===== config.mk =====
export PLATFORM = ihp-sg13g2
export DESIGN_NAME = scan_ctrl_regs
export DESIGN_NICKNAME = d
export VERILOG_FILES = /design/src/rtl/scan_ctrl_pkg.sv /design/src/rtl/mtr_ramp.sv /design/src/rtl/scan_ctrl_regs.sv
export SDC_FILE = /design/constraint.sdc
export NUM_CORES = 1
export LEC_CHECK = 0
export ABC_AREA = 1
export BUFFER_PORTS_ARGS = -buffer_cell sg13g2_buf_2
export CAP_MARGIN = 10
export CORE_AREA = 22 22 289 292
export DETAILED_ROUTE_END_ITERATION = 6
export DIE_AREA = 0 0 311 314
export SETUP_SLACK_MARGIN = 0.4
export SYNTH_ARGS = -nofsm -noshare
export SYNTH_HDL_FRONTEND = slang
export SYNTH_SLANG_ARGS = --single-unit

===== constraint.sdc =====
create_clock -name bus_clk -period 6.8 [get_ports bus_clk]
set_input_delay 0.68 -clock bus_clk [delete_from_list [all_inputs] [get_ports bus_clk]]
set_output_delay 0.68 -clock bus_clk [all_outputs]
set_load 0.03 [all_outputs]

===== src/rtl/scan_ctrl_pkg.sv =====
// scan_ctrl_pkg: register offsets, field positions and ramp state encoding shared by scan_ctrl_regs
package scan_ctrl_pkg;
  localparam logic [7:0] OFF_COMMIT = 8'h00;
  localparam logic [7:0] OFF_SCAN = 8'h01;
  localparam logic [7:0] OFF_LED = 8'h02;
  localparam logic [7:0] OFF_DAC = 8'h03;
  localparam logic [7:0] OFF_RAMP = 8'h04;
  localparam logic [7:0] OFF_MTR = 8'h10;
  localparam int SCAN_EN_BIT = 0;
  localparam int SCAN_SUB_LSB = 4;
  localparam int SCAN_FR_LSB = 8;
  localparam int DAC_GAIN_LSB = 0;
  localparam int DAC_OFF_LSB = 16;
  localparam int MTR_EN_BIT = 0;
  localparam int MTR_DIR_BIT = 1;
  localparam int MTR_SPD_LSB = 2;
  typedef enum logic [1:0] {RAMP_IDLE, RAMP_RUN, RAMP_REV, RAMP_STOP} ramp_state_e;
endpackage


===== src/rtl/mtr_ramp.sv =====
// mtr_ramp: one motor channel; ramps speed toward target per tick, decelerates before reversing or stopping
module mtr_ramp
  import scan_ctrl_pkg::*;
#(
  parameter int SPD_W = 16
) (
  input  logic             bus_clk,
  input  logic             nrst,
  input  logic             tick,
  input  logic             en,
  input  logic             dir,
  input  logic             stop,
  input  logic [SPD_W-1:0] target,
  input  logic [SPD_W-1:0] step,
  output logic             mtr_en,
  output logic             mtr_dir,
  output logic [SPD_W-1:0] speed
);
  ramp_state_e state, state_nx;
  logic [SPD_W-1:0] speed_nx, diff, toward, dec;
  logic en_nx, dir_nx, halt;
  always_comb begin
    halt = !en || stop;
    diff = target > speed ? target - speed : speed - target;
    toward = (step == '0 || step >= diff) ? target : target > speed ? speed + step : speed - step;
    dec = (step == '0 || step >= speed) ? '0 : speed - step;
    state_nx = state;
    speed_nx = speed;
    en_nx = mtr_en;
    dir_nx = mtr_dir;
    case (state)
      RAMP_IDLE:
        if (!halt) begin
          state_nx = RAMP_RUN;
          en_nx = 1'b1;
          dir_nx = dir;
        end
      RAMP_RUN:
        if (halt) state_nx = RAMP_STOP;
        else if (dir != mtr_dir) begin
          if (speed == '0) dir_nx = dir;
          else state_nx = RAMP_REV;
        end else if (tick) speed_nx = toward;
      RAMP_REV:
        if (halt) state_nx = RAMP_STOP;
        else if (speed == '0) begin
          state_nx = RAMP_RUN;
          dir_nx = dir;
        end else if (tick) speed_nx = dec;
      default:
        if (speed == '0) begin
          state_nx = RAMP_IDLE;
          en_nx = 1'b0;
        end else if (tick) speed_nx = dec;
    endcase
  end
  always_ff @(posedge bus_clk or negedge nrst)
    if (!nrst) begin
      state <= RAMP_IDLE;
      speed <= '0;
      mtr_en <= 1'b0;
      mtr_dir <= 1'b0;
    end else begin
      state <= state_nx;
      speed <= speed_nx;
      mtr_en <= en_nx;
      mtr_dir <= dir_nx;
    end
endmodule


===== src/rtl/scan_ctrl_regs.sv =====
// scan_ctrl_regs: shadow/commit control registers feeding motor ramps, scan, LED and DAC settings
// Optional write watchdog is built only when SCAN_CTRL_WDOG_EN is defined.
module scan_ctrl_regs
  import scan_ctrl_pkg::*;
#(
  parameter int          NUM_MTR     = 2,
  parameter int          SPD_W       = 16,
  parameter int          PWM_W       = 12,
  parameter int          RAMP_DIV    = 1000,
  parameter int          WDOG_CYCLES = 10_000_000,
  parameter logic [55:0] BASE_ADDR   = 56'h0
) (
  input  logic                     bus_clk,
  input  logic                     nrst,
  input  logic                     bus_valid,
  input  logic [63:0]              bus_addr,
  input  logic [31:0]              bus_data,
  input  logic [31:0]              bus_gpreg,
  output logic [NUM_MTR-1:0]       mtr_en,
  output logic [NUM_MTR-1:0]       mtr_dir,
  output logic [NUM_MTR*SPD_W-1:0] mtr_speed,
  output logic [PWM_W-1:0]         led_pwm_val,
  output logic                     scan_en,
  output logic [3:0]               scan_sub_smpl,
  output logic [7:0]               scan_fr,
  output logic [15:0]              dac_gain,
  output logic [15:0]              dac_offset,
  output logic                     wdog_trip
);
  localparam int RC_W = RAMP_DIV > 1 ? $clog2(RAMP_DIV) : 1;
  typedef struct packed {
    logic                          scan_en;
    logic [3:0]                    sub_smpl;
    logic [7:0]                    fr;
    logic [PWM_W-1:0]              led;
    logic [15:0]                   gain;
    logic [15:0]                   offset;
    logic [SPD_W-1:0]              step;
    logic [NUM_MTR-1:0]            men;
    logic [NUM_MTR-1:0]            mdir;
    logic [NUM_MTR-1:0][SPD_W-1:0] tgt;
  } regs_t;
  regs_t shadow, active;
  logic wr, tick, trip, stop, unused_gpreg;
  logic [7:0] off;
  logic [RC_W-1:0] rcnt;
  assign wr = bus_valid && bus_addr[63:8] == BASE_ADDR;
  assign off = bus_addr[7:0];
  assign tick = rcnt == RC_W'(RAMP_DIV - 1);
  assign stop = bus_gpreg[0] | trip;
  assign unused_gpreg = ^bus_gpreg[31:1];
  always_ff @(posedge bus_clk or negedge nrst)
    if (!nrst) rcnt <= '0;
    else rcnt <= tick ? '0 : rcnt + 1'b1;
  // COMMIT copies the shadow as it stood before this edge
  always_ff @(posedge bus_clk or negedge nrst)
    if (!nrst) begin
      shadow <= '0;
      active <= '0;
    end else if (wr) begin
      if (off == OFF_COMMIT) active <= shadow;
      if (off == OFF_SCAN) begin
        shadow.scan_en <= bus_data[SCAN_EN_BIT];
        shadow.sub_smpl <= bus_data[SCAN_SUB_LSB +: 4];
        shadow.fr <= bus_data[SCAN_FR_LSB +: 8];
      end
      if (off == OFF_LED) shadow.led <= bus_data[PWM_W-1:0];
      if (off == OFF_DAC) begin
        shadow.gain <= bus_data[DAC_GAIN_LSB +: 16];
        shadow.offset <= bus_data[DAC_OFF_LSB +: 16];
      end
      if (off == OFF_RAMP) shadow.step <= bus_data[SPD_W-1:0];
      for (int i = 0; i < NUM_MTR; i++)
        if (off == OFF_MTR + 8'(i)) begin
          shadow.men[i] <= bus_data[MTR_EN_BIT];
          shadow.mdir[i] <= bus_data[MTR_DIR_BIT];
          shadow.tgt[i] <= bus_data[MTR_SPD_LSB +: SPD_W];
        end
    end
`ifdef SCAN_CTRL_WDOG_EN
  localparam int WD_W = $clog2(WDOG_CYCLES + 1);
  logic [WD_W-1:0] wcnt;
  // counter saturates at WDOG_CYCLES so the trip stays sticky until the next write
  always_ff @(posedge bus_clk or negedge nrst)
    if (!nrst) begin
      wcnt <= '0;
      trip <= 1'b0;
    end else if (wr) begin
      wcnt <= '0;
      trip <= 1'b0;
    end else if (wcnt != WD_W'(WDOG_CYCLES)) begin
      wcnt <= wcnt + 1'b1;
      trip <= wcnt == WD_W'(WDOG_CYCLES - 1);
    end
`else
  assign trip = 1'b0;
`endif
  assign wdog_trip = trip;
  assign scan_en = active.scan_en & ~trip;
  assign scan_sub_smpl = active.sub_smpl;
  assign scan_fr = active.fr;
  assign led_pwm_val = active.led;
  assign dac_gain = active.gain;
  assign dac_offset = active.offset;
  for (genvar g = 0; g < NUM_MTR; g++) begin : g_ch
    mtr_ramp #(.SPD_W(SPD_W)) u_ch (
      .bus_clk(bus_clk),
      .nrst(nrst),
      .tick(tick),
      .en(active.men[g]),
      .dir(active.mdir[g]),
      .stop(stop),
      .target(active.tgt[g]),
      .step(active.step),
      .mtr_en(mtr_en[g]),
      .mtr_dir(mtr_dir[g]),
      .speed(mtr_speed[g*SPD_W +: SPD_W])
    );
  end
endmodule


# == Yosys cells after proc, flatten, opt, wreduce, memory -nomap -nowiden ==
# Index checks and enable logic that the tools add are counted.
# totals
regBits,268
output_inout_bits,94
wordCells,179
# op_classes
add_sub_neg,9
n_lt_le_gt_ge,6
eq_ne,31
n_mux,57
n_bitwise,4
reduce_logical,39
# ops
cell,n
16-bit 2-to-1 mux,20
16-bit case mux with 3 select lines,2
16-bit subtractor,6
16-bit >= comparator,4
56-bit zero test,1
16-bit zero test,3
16-bit adder,2
16-bit greater-than comparator,2
5-bit AND reduction,6
2-bit 2-to-1 mux,14
"2-bit != test, second input constant",10
"8-bit by 2-bit == test with 1-bit output, second input constant",2
"8-bit by 5-bit == test with 1-bit output, second input constant",2
1-bit 2-to-1 mux,14
2-bit AND reduction,7
"3-bit by 1-bit != test with 1-bit output, second input constant",4
2-bit case mux with 3 select lines,2
"10-bit by 1-bit adder with 10-bit output, second input constant",1
"10-bit == test, second input constant",1
10-bit 2-to-1 mux,1
"8-bit by 1-bit == test with 1-bit output, second input constant",1
"8-bit by 3-bit == test with 1-bit output, second input constant",1
8-bit zero test,1
4-bit nonzero test,2
other kinds (16),37

# == Depth between registers and ports, before layout ==
# Gate-level depths: netlist of the first run.
# depth
word_depth,9
mapped_depth,40
depth_no_buf,36

# == Hierarchy ==
# Synthesis of the first run repeated with hierarchy kept, for this count alone.
# unflattened
cells_unflattened,2598
hier_area_um2,32877.5
# modules_own_cells
module,n_inst,cells_per_inst,area_per_inst_um2,seq_area_each_um2
scan_ctrl_regs,1,1061,17665.0,11169.4
mtr_ramp (g_ch[1].u_ch),1,765,7942.6,979.8
mtr_ramp (g_ch[0].u_ch),1,772,7269.9,979.8

# == Least setup slack after synthesis of the first run ==
# OpenSTA, ideal clock, no wires.
# synth_timing
path_type,register to register
startpoint,register g_ch[1].u_ch.speed[11]
endpoint,register g_ch[1].u_ch.speed[10]
setup_ns,0.123
arrival_time_ns,2.363
required_ns,6.677
path_slack_ns,4.314
path_stages_with_launch,27
period_less_slack_ns,2.486
path_cell_list,dfrbpq_1 buf_4 nor2_1 nor2_1 nand2_2 nor2_2 inv_1 nor2b_2 nand4_1 buf_2 nand2_2 buf_8 buf_8 buf_2 mux2_1 o21ai_1 xnor2_1 nor2_1 nor4_1 nand2_2 buf_8 nand2_2 buf_8 buf_8 nand2_1 nand3_1 a21oi_1
# synth_via
elab_chain_cells,9
word_cells_on_any_way,19
# synth_rtl
element,line,text
"start, declared",mtr_ramp.sv:17,output logic [SPD_W-1:0] speed
"start signal, assigned",mtr_ramp.sv:65,speed <= speed_nx;
16-bit subtractor / 16-bit greater-than comparator (equally long branches),"mtr_ramp.sv:24, mtr_ramp.sv:25",
16-bit 2-to-1 mux,mtr_ramp.sv:24,diff = target > speed ? target - speed : speed - target;
16-bit >= comparator,mtr_ramp.sv:25,toward = (step == '0 || step >= diff) ? target : target > speed ? speed + step : speed - step;
1-bit logical OR,mtr_ramp.sv:25,
16-bit 2-to-1 mux,mtr_ramp.sv:25,
16-bit 2-to-1 mux,mtr_ramp.sv:43,end else if (tick) speed_nx = toward;
16-bit 2-to-1 mux,mtr_ramp.sv:40,else if (dir != mtr_dir) begin
16-bit 2-to-1 mux,mtr_ramp.sv:39,if (halt) state_nx = RAMP_STOP;
16-bit case mux with 3 select lines (*),mtr_ramp.sv:31,case (state)
# Mark *: on every way between the ends. The rest lies on a longest branch, timed or not. The select of a mux whose other input is x is not followed.
# A chain may end at the register's enable or synchronous reset.

# == Worst setup path in the final report of the first run ==
# layout_timing
startpoint,register g_ch[1].u_ch.speed[14]
endpoint,register g_ch[1].u_ch.speed[2]
# Same word-level chain as after synthesis.

==> results of run 1 <==
-- flip-flops by register name, summed over array words and instances, names as in the netlist, 8 cells and up --
name             cells
active              53
dac_gain            16
dac_offset          16
g_ch.u_ch.speed     32
led_pwm_val         12
rcnt                10
scan_fr              8
shadow             109
-- cells in the mapped netlist (all sizes together) --
cell type / instances / area share [%]
a21o: 10 / 0.40
a21oi: 149 / 4.4
a221oi: 4 / 0.18
a22oi: 25 / 0.85
and2: 20 / 0.58
and3: 2 / 0.080
buf: 195 / 6.5
dfrbpq: 268 / 41
inv: 251 / 4.7
mux2: 130 / 7.4
nand2: 442 / 11
nand2b: 39 / 1.2
nand3: 111 / 3.2
nand3b: 7 / 0.28
nand4: 17 / 0.58
nor2: 253 / 6.1
nor2b: 18 / 0.53
nor3: 21 / 0.62
nor4: 30 / 1.1
o21ai: 180 / 5.1
or2: 2 / 0.057
or4: 2 / 0.091
tielo: 1 / 0.023
xnor2: 64 / 2.9
xor2: 21 / 0.96
-- worst reg2reg max path, delay by kind of cell (launching register included) --
| kind | cells | stage delay, ps |
|---|---|---|
| AOI/OAI and AO/OA | 3 | 200 |
| xor gates and xnor gates | 1 | 190 |
| buffers and inverters | 5 | 910 |
| DFF | 1 | 290 |
| and+or+nand+nor | 17 | 1810 |
-- worst max path at each step --
stage	from	to	slack, ps
2_1_floorplan	g_ch[1].u_ch.speed[11]	g_ch[1].u_ch.speed[10]	4310
3_3_place_gp	g_ch[1].u_ch.speed[14]	g_ch[1].u_ch.speed[2]	3410
3_5_place_dp	g_ch[1].u_ch.speed[14]	g_ch[1].u_ch.speed[2]	3360
4_1_cts	g_ch[1].u_ch.speed[14]	g_ch[1].u_ch.speed[2]	3340
5_1_grt	g_ch[1].u_ch.speed[14]	g_ch[1].u_ch.speed[2]	2950
6_report	g_ch[1].u_ch.speed[14]	g_ch[1].u_ch.speed[2]	3270
-- report_power, final --
part / internal [W] / total, W / switching, W
Sequential: 0.00213 / 0.00213 / 0
Clock: 0.000949 / 0.00143 / 0.000483
Combinational: 0.0000193 / 0.0000588 / 0.0000393
Total: 0.00310 / 0.00362 / 0.000522
-- per-layer routing --
layer	vias up	track usage, %
Metal1	7811	-
Metal5	-	0
Metal2	7064	21.97
Metal3	460	16.01
Metal4	4	0.3700
-- per-stage QoR --
step | instance area (um2) | worst slack (ps) | total power, W | hold slack (ps) | instances
after global routing | 34400 | 2945 | 0.003698 | 291.9 | 2441
after detailed placement | 32360 | 3364 | 0.002209 | 267.3 | 2391
after CTS | 34400 | 3338 | 0.003636 | 275.3 | 2441
final | 34400 | 3272 | 0.003625 | 274.8 | 2441
after floorplan | 31730 | 4314 | 0.002157 | 246.0 | 2262
after global placement | 32360 | 3406 | 0.002207 | 254.9 | 2391
-- final cells by class --
class | instances | area, um2 | share of cell area (%)
clock buffer | 49 | 2027 | 5.892
sequential | 268 | 13130 | 38.17
clock inverter | 1 | 10.89 | 0.03165
tie | 1 | 7.258 | 0.02110
timing repair buffer | 324 | 2700 | 7.849
multi-input combinational | 1547 | 15040 | 43.72
inverter | 251 | 1486 | 4.320
-- cells by family after synthesis --
| group | share of synthesized area [%] |
|---|---|
| simple gates | 25.11 |
| buf+inv | 11.21 |
| compound gates | 10.96 |
| flops | 41.38 |
| mux | 7.433 |
| xor+xnor | 3.888 |
| other cells | 0.02287 |
==> metrics.md, run 1 <==
| Metric | Value |
|---|---|
| Peak Freq | `283.4 MHz` |
| Average via count per standard cell | `6.284` |
| Cell Area, Synth | `0.03173 mm2` |
| Fin. max-slew vios | `0` |
| Worst hold path class | `reg -> reg` |
| Max-fanout violation count | `0` |
| Critical Path RT | `6990 ps` |
| Slew headroom | `77.83%` |
| Hold Path Stages | `1` |
| Hold bufs inserted after CTS | `0` |
| Vias in the first global route | `15310` |
| Initial antenna violation count | `0` |
| Post-CTS Repair Setup Buffers | `0` |
| Worst Hold Path EP | `rcnt[0]` |
| N_diodes | `0` |
| CP Capture Type | `flop` |
| Reg2reg end | `g_ch[1].u_ch.speed[2]` |
| Worst skew pair latency | `320 ps` |
| FP Rows | `71` |
| Global route total overflow | `0` |
| Final Cycle Share | `51.88%` |
| WL Metal2 | `34300 um` |
| Clock buffer depth | `3` |
| WP buf/inv | `5` |
| Initial Utilization | `44.30%` |
| Clock-pin transition on the worst setup and hold timing paths | `30 ps` |
| Largest net degree at the start of global routing | `9` |
| CP max-delay cell | `dfrbpq_1` |
| Final setup fails | `0` |
| Die span in x | `311 um` |
| Antenna viol nets, final | `0` |
| WL final | `71530 um` |
| Syn_nets | `2393` |
| CTS root buf | `buf_8` |
| Final Hold Viols | `0` |
| FF-to-FF Start | `g_ch[1].u_ch.speed[14]` |
| Top routing layer in use | `Metal5` |
| Total track usage | `9.428%` |
| Worst-path fanout max | `8` |
| Delay-heaviest family, CP | `simple AND/OR/NAND/NOR gates` |
| Worst path max stage delay | `290 ps` |
| Synth warnings | `1` |
| Core Area | `0.07163 mm2` |
| Syn Inst Count | `2262` |
| # DRC | `0` |
| WL Metal4 | `3354 um` |
| R2R Setup Slk | `3270 ps` |
| CTS H-tree depth | `3` |
| Fin util | `48.03%` |
| Fraction of layout cells with a size suffix above 1 | `15.49%` |
| DRT iter0 DRCs | `958` |
| Peak supply drop | `3.626 mV` |
| Most frequent cells in the layout | `nand2_1 (386), dfrbpq_1 (268), nor2_1 (226)` |
| Max-Cap Viols | `0` |
| Seq/Total Area, Yosys | `41.38%` |
| Final setup TNS | `0 ps` |
| FILL cells | `4275` |
| Sinks on Clock Net | `268` |
| CP Launch Type | `flop` |
| Tightest Pin Transition | `555.9 ps` |
| GPL Wtd Cong | `0.6050` |
| Status | `complete, no violations` |
| Area grow syn2layout | `8.405%` |
| Crit path DAT | `3720 ps` |
| Cell mode on critical path | `nand2_1` |
| Vias | `15340` |
| First-pass GRT wire length | `107700 um` |
| Setup CP Type | `reg -> reg` |
| Final worst clock skew | `16.69 ps` |
| Most common cell after layout, fill and taps aside | `nand2_1` |
| CTS buffer count | `43` |
| Die Footprint | `0.09765 mm2` |
| Leakage | `2517 nW` |
| Reg2Reg Depth | `26` |
| # IOs | `225` |
| Die Y | `314 um` |
| PD cells | `105.4 mW/mm2` |
| #FFs+latches synth | `268` |
| Syn Area/Cell | `14.03 um2` |
| Drt pass-1 iters | `5` |
| Metal3 routed WL | `33830 um` |
| Yosys cell types | `40` |
| N_taps | `0` |
| Port bufs | `192` |
| Routed wire per std cell | `29.30 um` |
| TritonCTS clock tree | `built` |
| Tmin final | `3528 ps` |
| Post-CTS sizing | `0` |
| DPL Wire Length | `57540 um` |
| Levels on crit path | `26` |
| Hold Crit Start | `rcnt[0]` |
| RSZ-0062 raised after global routing | `no` |
| Nets | `2567` |
(Power assumes the default switching activity.)
==> run 2, diff against run 1 <==
==> constraint.sdc (replaced) <==
create_clock -name bus_clk -period 3.6 [get_ports bus_clk]
set_input_delay 0.36 -clock bus_clk [delete_from_list [all_inputs] [get_ports bus_clk]]
set_output_delay 0.36 -clock bus_clk [all_outputs]
set_load 0.03 [all_outputs]
==> metrics.md, run 2 (synthesis results as in run 1) <==
| Metric | Value |
|---|---|
| Vias | `15410` |
| Worst hold path class | `in -> reg` |
| Tightest Pin Transition | `462.8 ps` |
| Comb pwr share | `1.6%` |
| WL final | `71700 um` |
| Total track usage | `9.358%` |
| # IOs | `225` |
| Dpl ws | `383.2 ps` |
| Most frequent cells in the layout | `nand2_1 (386), dfrbpq_1 (259), nor2_1 (223)` |
| Tmin final | `2941 ps` |
| Max-fanout violation count | `0` |
| Clock share of power | `39.3%` |
| Peak supply drop | `4.782 mV` |
| Max-Cap Viols | `0` |
| Nets | `2606` |
| PD cells | `196.1 mW/mm2` |
| Vias in the first global route | `15350` |
| Drt pass-1 iters | `7` |
| Violated checks | `DRC` |
| Largest net degree at the start of global routing | `9` |
| Sinks on Clock Net | `268` |
| Worst path max stage delay | `230 ps` |
| Flip-flop and latch area | `0.01315 mm2` |
| Peak Freq | `340.0 MHz` |
| Initial antenna violation count | `0` |
| Delay-heaviest family, CP | `simple AND/OR/NAND/NOR gates` |
| Setup CP Type | `reg -> reg` |
| Antenna viol nets, final | `0` |
| TritonCTS clock tree | `built` |
| Fraction of layout cells with a size suffix above 1 | `16.45%` |
| Max reg flops | `109` |
| Global route total overflow | `0` |
| Routed wire per std cell | `28.91 um` |
| DPL Wire Length | `57860 um` |
| CP max-delay cell | `dfrbpq_1` |
| Final Hold Viols | `0` |
| Area of the multi-input gates | `0.01506 mm2` |
| Status | `complete, but fails checks` |
| Hold bufs inserted after CTS | `0` |
| Final WS setup | `658.7 ps` |
| Switching Power | `0.0009627 W` |
| Sequential share of power | `59.0%` |
| Area grow syn2layout | `9.612%` |
| Die span in x | `311 um` |
| Final setup TNS | `0 ps` |
| Critical Path RT | `3800 ps` |
| Core Area | `0.07163 mm2` |
| CTS buffer count | `43` |
| First-pass GRT wire length | `107200 um` |
| Final Cycle Share | `81.70%` |
| CTS H-tree depth | `3` |
| RSZ-0062 raised after global routing | `no` |
| Fin. max-slew vios | `0` |
| Die Y | `314 um` |
| Clock buffer depth | `3` |
| CP Launch Type | `flop` |
| Initial Utilization | `44.30%` |
| Final setup fails | `0` |
| N_taps | `0` |
| Die Footprint | `0.09765 mm2` |
| Crit path DAT | `3140 ps` |
| Most common cell after layout, fill and taps aside | `nand2_1` |
| Sw frac | `14.11%` |
| FP Rows | `71` |
| P_int | `0.005856 W` |
| Top reg by flops | `shadow` |
| CP Capture Type | `flop` |
| DRT iter0 DRCs | `790` |
| # DRC | `1` |
| CTS root buf | `buf_8` |
| Leakage | `2506 nW` |
| Clock-pin transition on the worst setup and hold timing paths | `30 ps` |
| N_diodes | `0` |
| Port bufs | `192` |
| Average via count per standard cell | `6.214` |
| GPL Wtd Cong | `0.6053` |
| WP buf/inv | `4` |
| Cell mode on critical path | `nand2_1` |
| Slew headroom | `81.54%` |
| FILL cells | `4223` |
| Worst skew pair latency | `320 ps` |
| Final worst clock skew | `18.92 ps` |
| Worst-path fanout max | `8` |
| Largest registers | `shadow: 109 flops, active: 53 flops, g_ch.u_ch.speed: 32 flops` |
==> run 2: repair_timing <==
action | CTS | global route
setup endpoints to repair | 2 | 32
pin swaps | 0 | 9
gates resized for setup | 3 | 24
setup buffers | 0 | 24
==> run 2: final cells by class <==
| class | instances | share of cell area [%] |
|---|---|---|
| multi-input combinational | 1547 | 43.30 |
| sequential | 268 | 37.79 |
| clock inverter | 1 | 0.03130 |
| clock buffer | 49 | 5.827 |
| tie | 1 | 0.02087 |
| timing repair buffer | 363 | 8.753 |
| inverter | 251 | 4.272 |
==> run 2: metrics by stage <==
stage	cell area [um2]	util (%)	total power [W]	hold slack, ps	std cells
after floorplan	31730	-	0.004075	246.0	2262
after global placement	32480	45.35	0.004170	255.2	2406
after detailed placement	32480	45.35	0.004172	264.6	2406
after CTS	34520	48.20	0.006860	213.9	2456
after global routing	34780	48.56	0.006981	202.9	2480
final	34780	48.56	0.006821	243.0	2480
==> run 2: layer usage <==
layer	routed length, um	up-vias	GRT usage [%]
Metal5	22	-	0
Metal4	2565	8	0.2158
Metal3	34180	388	16.10
Metal2	34930	7143	21.69
Metal1	-	7871	-
==> run 2: final timing paths <==
check                        startpoint                      to  slack [ps]  cells after the start
setup / recovery             active[30]  g_ch[1].u_ch.speed[13]         660                     26
max in group asynchronous          nrst              shadow[89]        2220                      5
hold reg to reg                 rcnt[0]                 rcnt[0]         270                      1
setup reg to reg             active[30]  g_ch[1].u_ch.speed[13]         660                     26
hold / removal             bus_data[26]              shadow[62]         240                      2
min in group asynchronous          nrst    g_ch[1].u_ch.mtr_dir         480                      2
==> run 2: power by group through the flow <==
stage / combinational, W / sequential (W) / clock (W)
detailed placement: 0.000112 / 0.00406 / 0
global route: 0.000122 / 0.00402 / 0.00283
global placement: 0.000110 / 0.00406 / 0
finish: 0.000110 / 0.00403 / 0.00268
CTS: 0.000113 / 0.00403 / 0.00272
floorplan: 0.0000120 / 0.00406 / 0
==> run 3, diff against run 2 <==
--- a/config.mk
+++ b/config.mk
@@ -11,6 +11,7 @@
 export CORE_AREA = 22 22 289 292
 export DETAILED_ROUTE_END_ITERATION = 6
 export DIE_AREA = 0 0 311 314
+export PLACE_DENSITY = 0.67
 export SETUP_SLACK_MARGIN = 0.4
 export SYNTH_ARGS = -nofsm -noshare
 export SYNTH_HDL_FRONTEND = slang
==> constraint.sdc (replaced) <==
create_clock -name bus_clk -period 2.7 [get_ports bus_clk]
set_input_delay 0.27 -clock bus_clk [delete_from_list [all_inputs] [get_ports bus_clk]]
set_output_delay 0.27 -clock bus_clk [all_outputs]
set_load 0.03 [all_outputs]
==> metrics.md, run 3 (synthesis results as in run 1) <==
| Metric | Value |
|---|---|
| Status | `complete, but fails checks` |
| Violated checks | `setup timing` |
| RSZ-0062 raised after global routing | `yes` |
| Peak supply drop | `7.632 mV` |
| Final WS setup | `-165.4 ps` |
| Most frequent cells in the layout | `buf_1 (349), nand2_1 (344), buf_2 (230)` |
| Fin. max-slew vios | `0` |
| Hold_ws | `158.0 ps` |
| Worst hold path class | `in -> reg` |
| Initial Utilization | `44.30%` |
| Reg2Reg Depth | `34` |
| Most common cell after layout, fill and taps aside | `buf_1` |
| CTS buffer count | `43` |
| Worst-path fanout max | `8` |
| Critical Path RT | `2900 ps` |
| Drt pass-1 iters | `5` |
| Leakage | `2387 nW` |
| CTS H-tree depth | `3` |
| PD cells | `245.9 mW/mm2` |
| Max reg flops | `109` |
| Antenna viol nets, final | `0` |
| Tmin final | `2865 ps` |
| Area grow syn2layout | `17.61%` |
| CP max-delay cell | `dfrbpq_2` |
| Final setup fails | `16` |
| CP Launch Type | `flop` |
| Final Hold Viols | `0` |
| First-pass GRT wire length | `114600 um` |
| Final worst clock skew | `25.60 ps` |
| Hold Crit Start | `bus_data[28]` |
| Initial antenna violation count | `0` |
| Routed wire per std cell | `28.29 um` |
| Worst skew pair latency | `320 ps` |
| Die span in x | `311 um` |
| Nets | `2847` |
| R2R Setup Slk | `-170 ps` |
| Reg2reg end | `g_ch[0].u_ch.speed[4]` |
| Crit path DAT | `3070 ps` |
| Clock buffer depth | `3` |
| Non-filler cells, final | `2722` |
| Die Footprint | `0.09765 mm2` |
| WL final | `76990 um` |
| Port bufs | `192` |
| Die Y | `314 um` |
| Total track usage | `9.984%` |
| Hold bufs inserted after CTS | `0` |
| DPL Wire Length | `60600 um` |
| Hold Path Stages | `2` |
| Largest registers | `shadow: 109 flops, active: 53 flops, g_ch.u_ch.speed: 32 flops` |
| Top reg by flops | `shadow` |
| FP Rows | `71` |
| CP Capture Type | `flop` |
| Worst Hold Path EP | `shadow[64]` |
| DRT iter0 DRCs | `1095` |
| N_diodes | `0` |
| Clock-pin transition on the worst setup and hold timing paths | `30 ps` |
| FF-to-FF Start | `active[11]` |
| Setup CP Type | `reg -> reg` |
| Sinks on Clock Net | `268` |
| Placed cells | `2511` |
| Largest net degree at the start of global routing | `9` |
| Max-fanout violation count | `0` |
| Worst path max stage delay | `220 ps` |
| Fraction of layout cells with a size suffix above 1 | `22.01%` |
| Vias | `16790` |
| Max-Cap Viols | `0` |
| Global route total overflow | `0` |
| TritonCTS clock tree | `built` |
| Power, Total | `0.009178 W` |
| Average via count per standard cell | `6.169` |
| Vias in the first global route | `16370` |
| # IOs | `225` |
| GPL Wtd Cong | `0.5393` |
| # DRC | `0` |
| Dpl ws | `10.66 ps` |
| Slew headroom | `84.03%` |
| Tightest Pin Transition | `400.4 ps` |
| Final Cycle Share | `106.1%` |
| CTS root buf | `buf_8` |
| Core Area | `0.07163 mm2` |
| N_taps | `0` |
| Peak Freq | `349.0 MHz` |
| Cell mode on critical path | `buf_2` |
| FILL cells | `4077` |
## run 3: cell count changes in the layout (fill, tap and decap cells not counted), sizes merged
cell  change
buf     +242
## run 3: worst max path at each step
stage / to / start / slack [ps] / cells after the start
3_3_place_gp: g_ch[0].u_ch.speed[13] / active[13] / 40 / 30
3_5_place_dp: g_ch[1].u_ch.speed[7] / active[28] / 10 / 24
5_1_grt: g_ch[0].u_ch.speed[0] / active[11] / -330 / 33
4_1_cts: g_ch[0].u_ch.speed[15] / active[11] / 90 / 29
2_1_floorplan: g_ch[0].u_ch.speed[11] / g_ch[0].u_ch.speed[2] / 290 / 31
6_report: g_ch[0].u_ch.speed[4] / active[11] / -170 / 34
## run 3: area by class of cell
type,instances,area [um2],area share [%]
multi-input cells,1547,15390,41.23
flip-flops and latches,268,13220,35.43
repair buffers,604,5109,13.69
clock buffers,50,2050,5.494
inverters,251,1539,4.123
tie cells,1,7.258,0.01945
clock inverters,1,5.443,0.01459
## run 3: report_power, final
| group | internal (W) | switching [W] | total, W |
|---|---|---|---|
| Sequential | 0.00537 | 0 | 0.00537 |
| Clock | 0.00242 | 0.00124 | 0.00366 |
| Combinational | 0.0000507 | 0.0000991 | 0.000150 |
| Total | 0.00784 | 0.00134 | 0.00918 |
## run 3: stage by stage
| step | setup TNS (ps) | util, % | cell area [um2] |
|---|---|---|---|
| 2_1_floorplan | 0 | - | 31970 |
| 3_3_place_gp | 0 | 46.91 | 33600 |
| 3_5_place_dp | 0 | 46.91 | 33600 |
| 4_1_cts | 0 | 51.67 | 37010 |
| 5_1_grt | -5728 | 52.10 | 37320 |
| 6_report | -2125 | 52.10 | 37320 |
## run 3: metal layers
layer   routed length, um  GRT usage [%]  up-vias
Metal5                 29              0        -
Metal4               4291         0.2819        6
Metal3              34190          16.09      687
Metal2              38490          24.48     7713
Metal1                  -              -     8385
## run 3: what timing repair did
item / in CTS / in global routing
gates resized for setup: 107 / 38
setup buffers: 133 / 27
pin swaps: 67 / 38
gates cloned: 0 / 0
endpoints found under the setup margin: 32 / 32
## run 3: critical path: cells and delay by family (launching register included)
family          cells  cell delay (ps)
compound gates      1               70
flops               1              220
simple gates       13             1000
buf+inv            20             1480
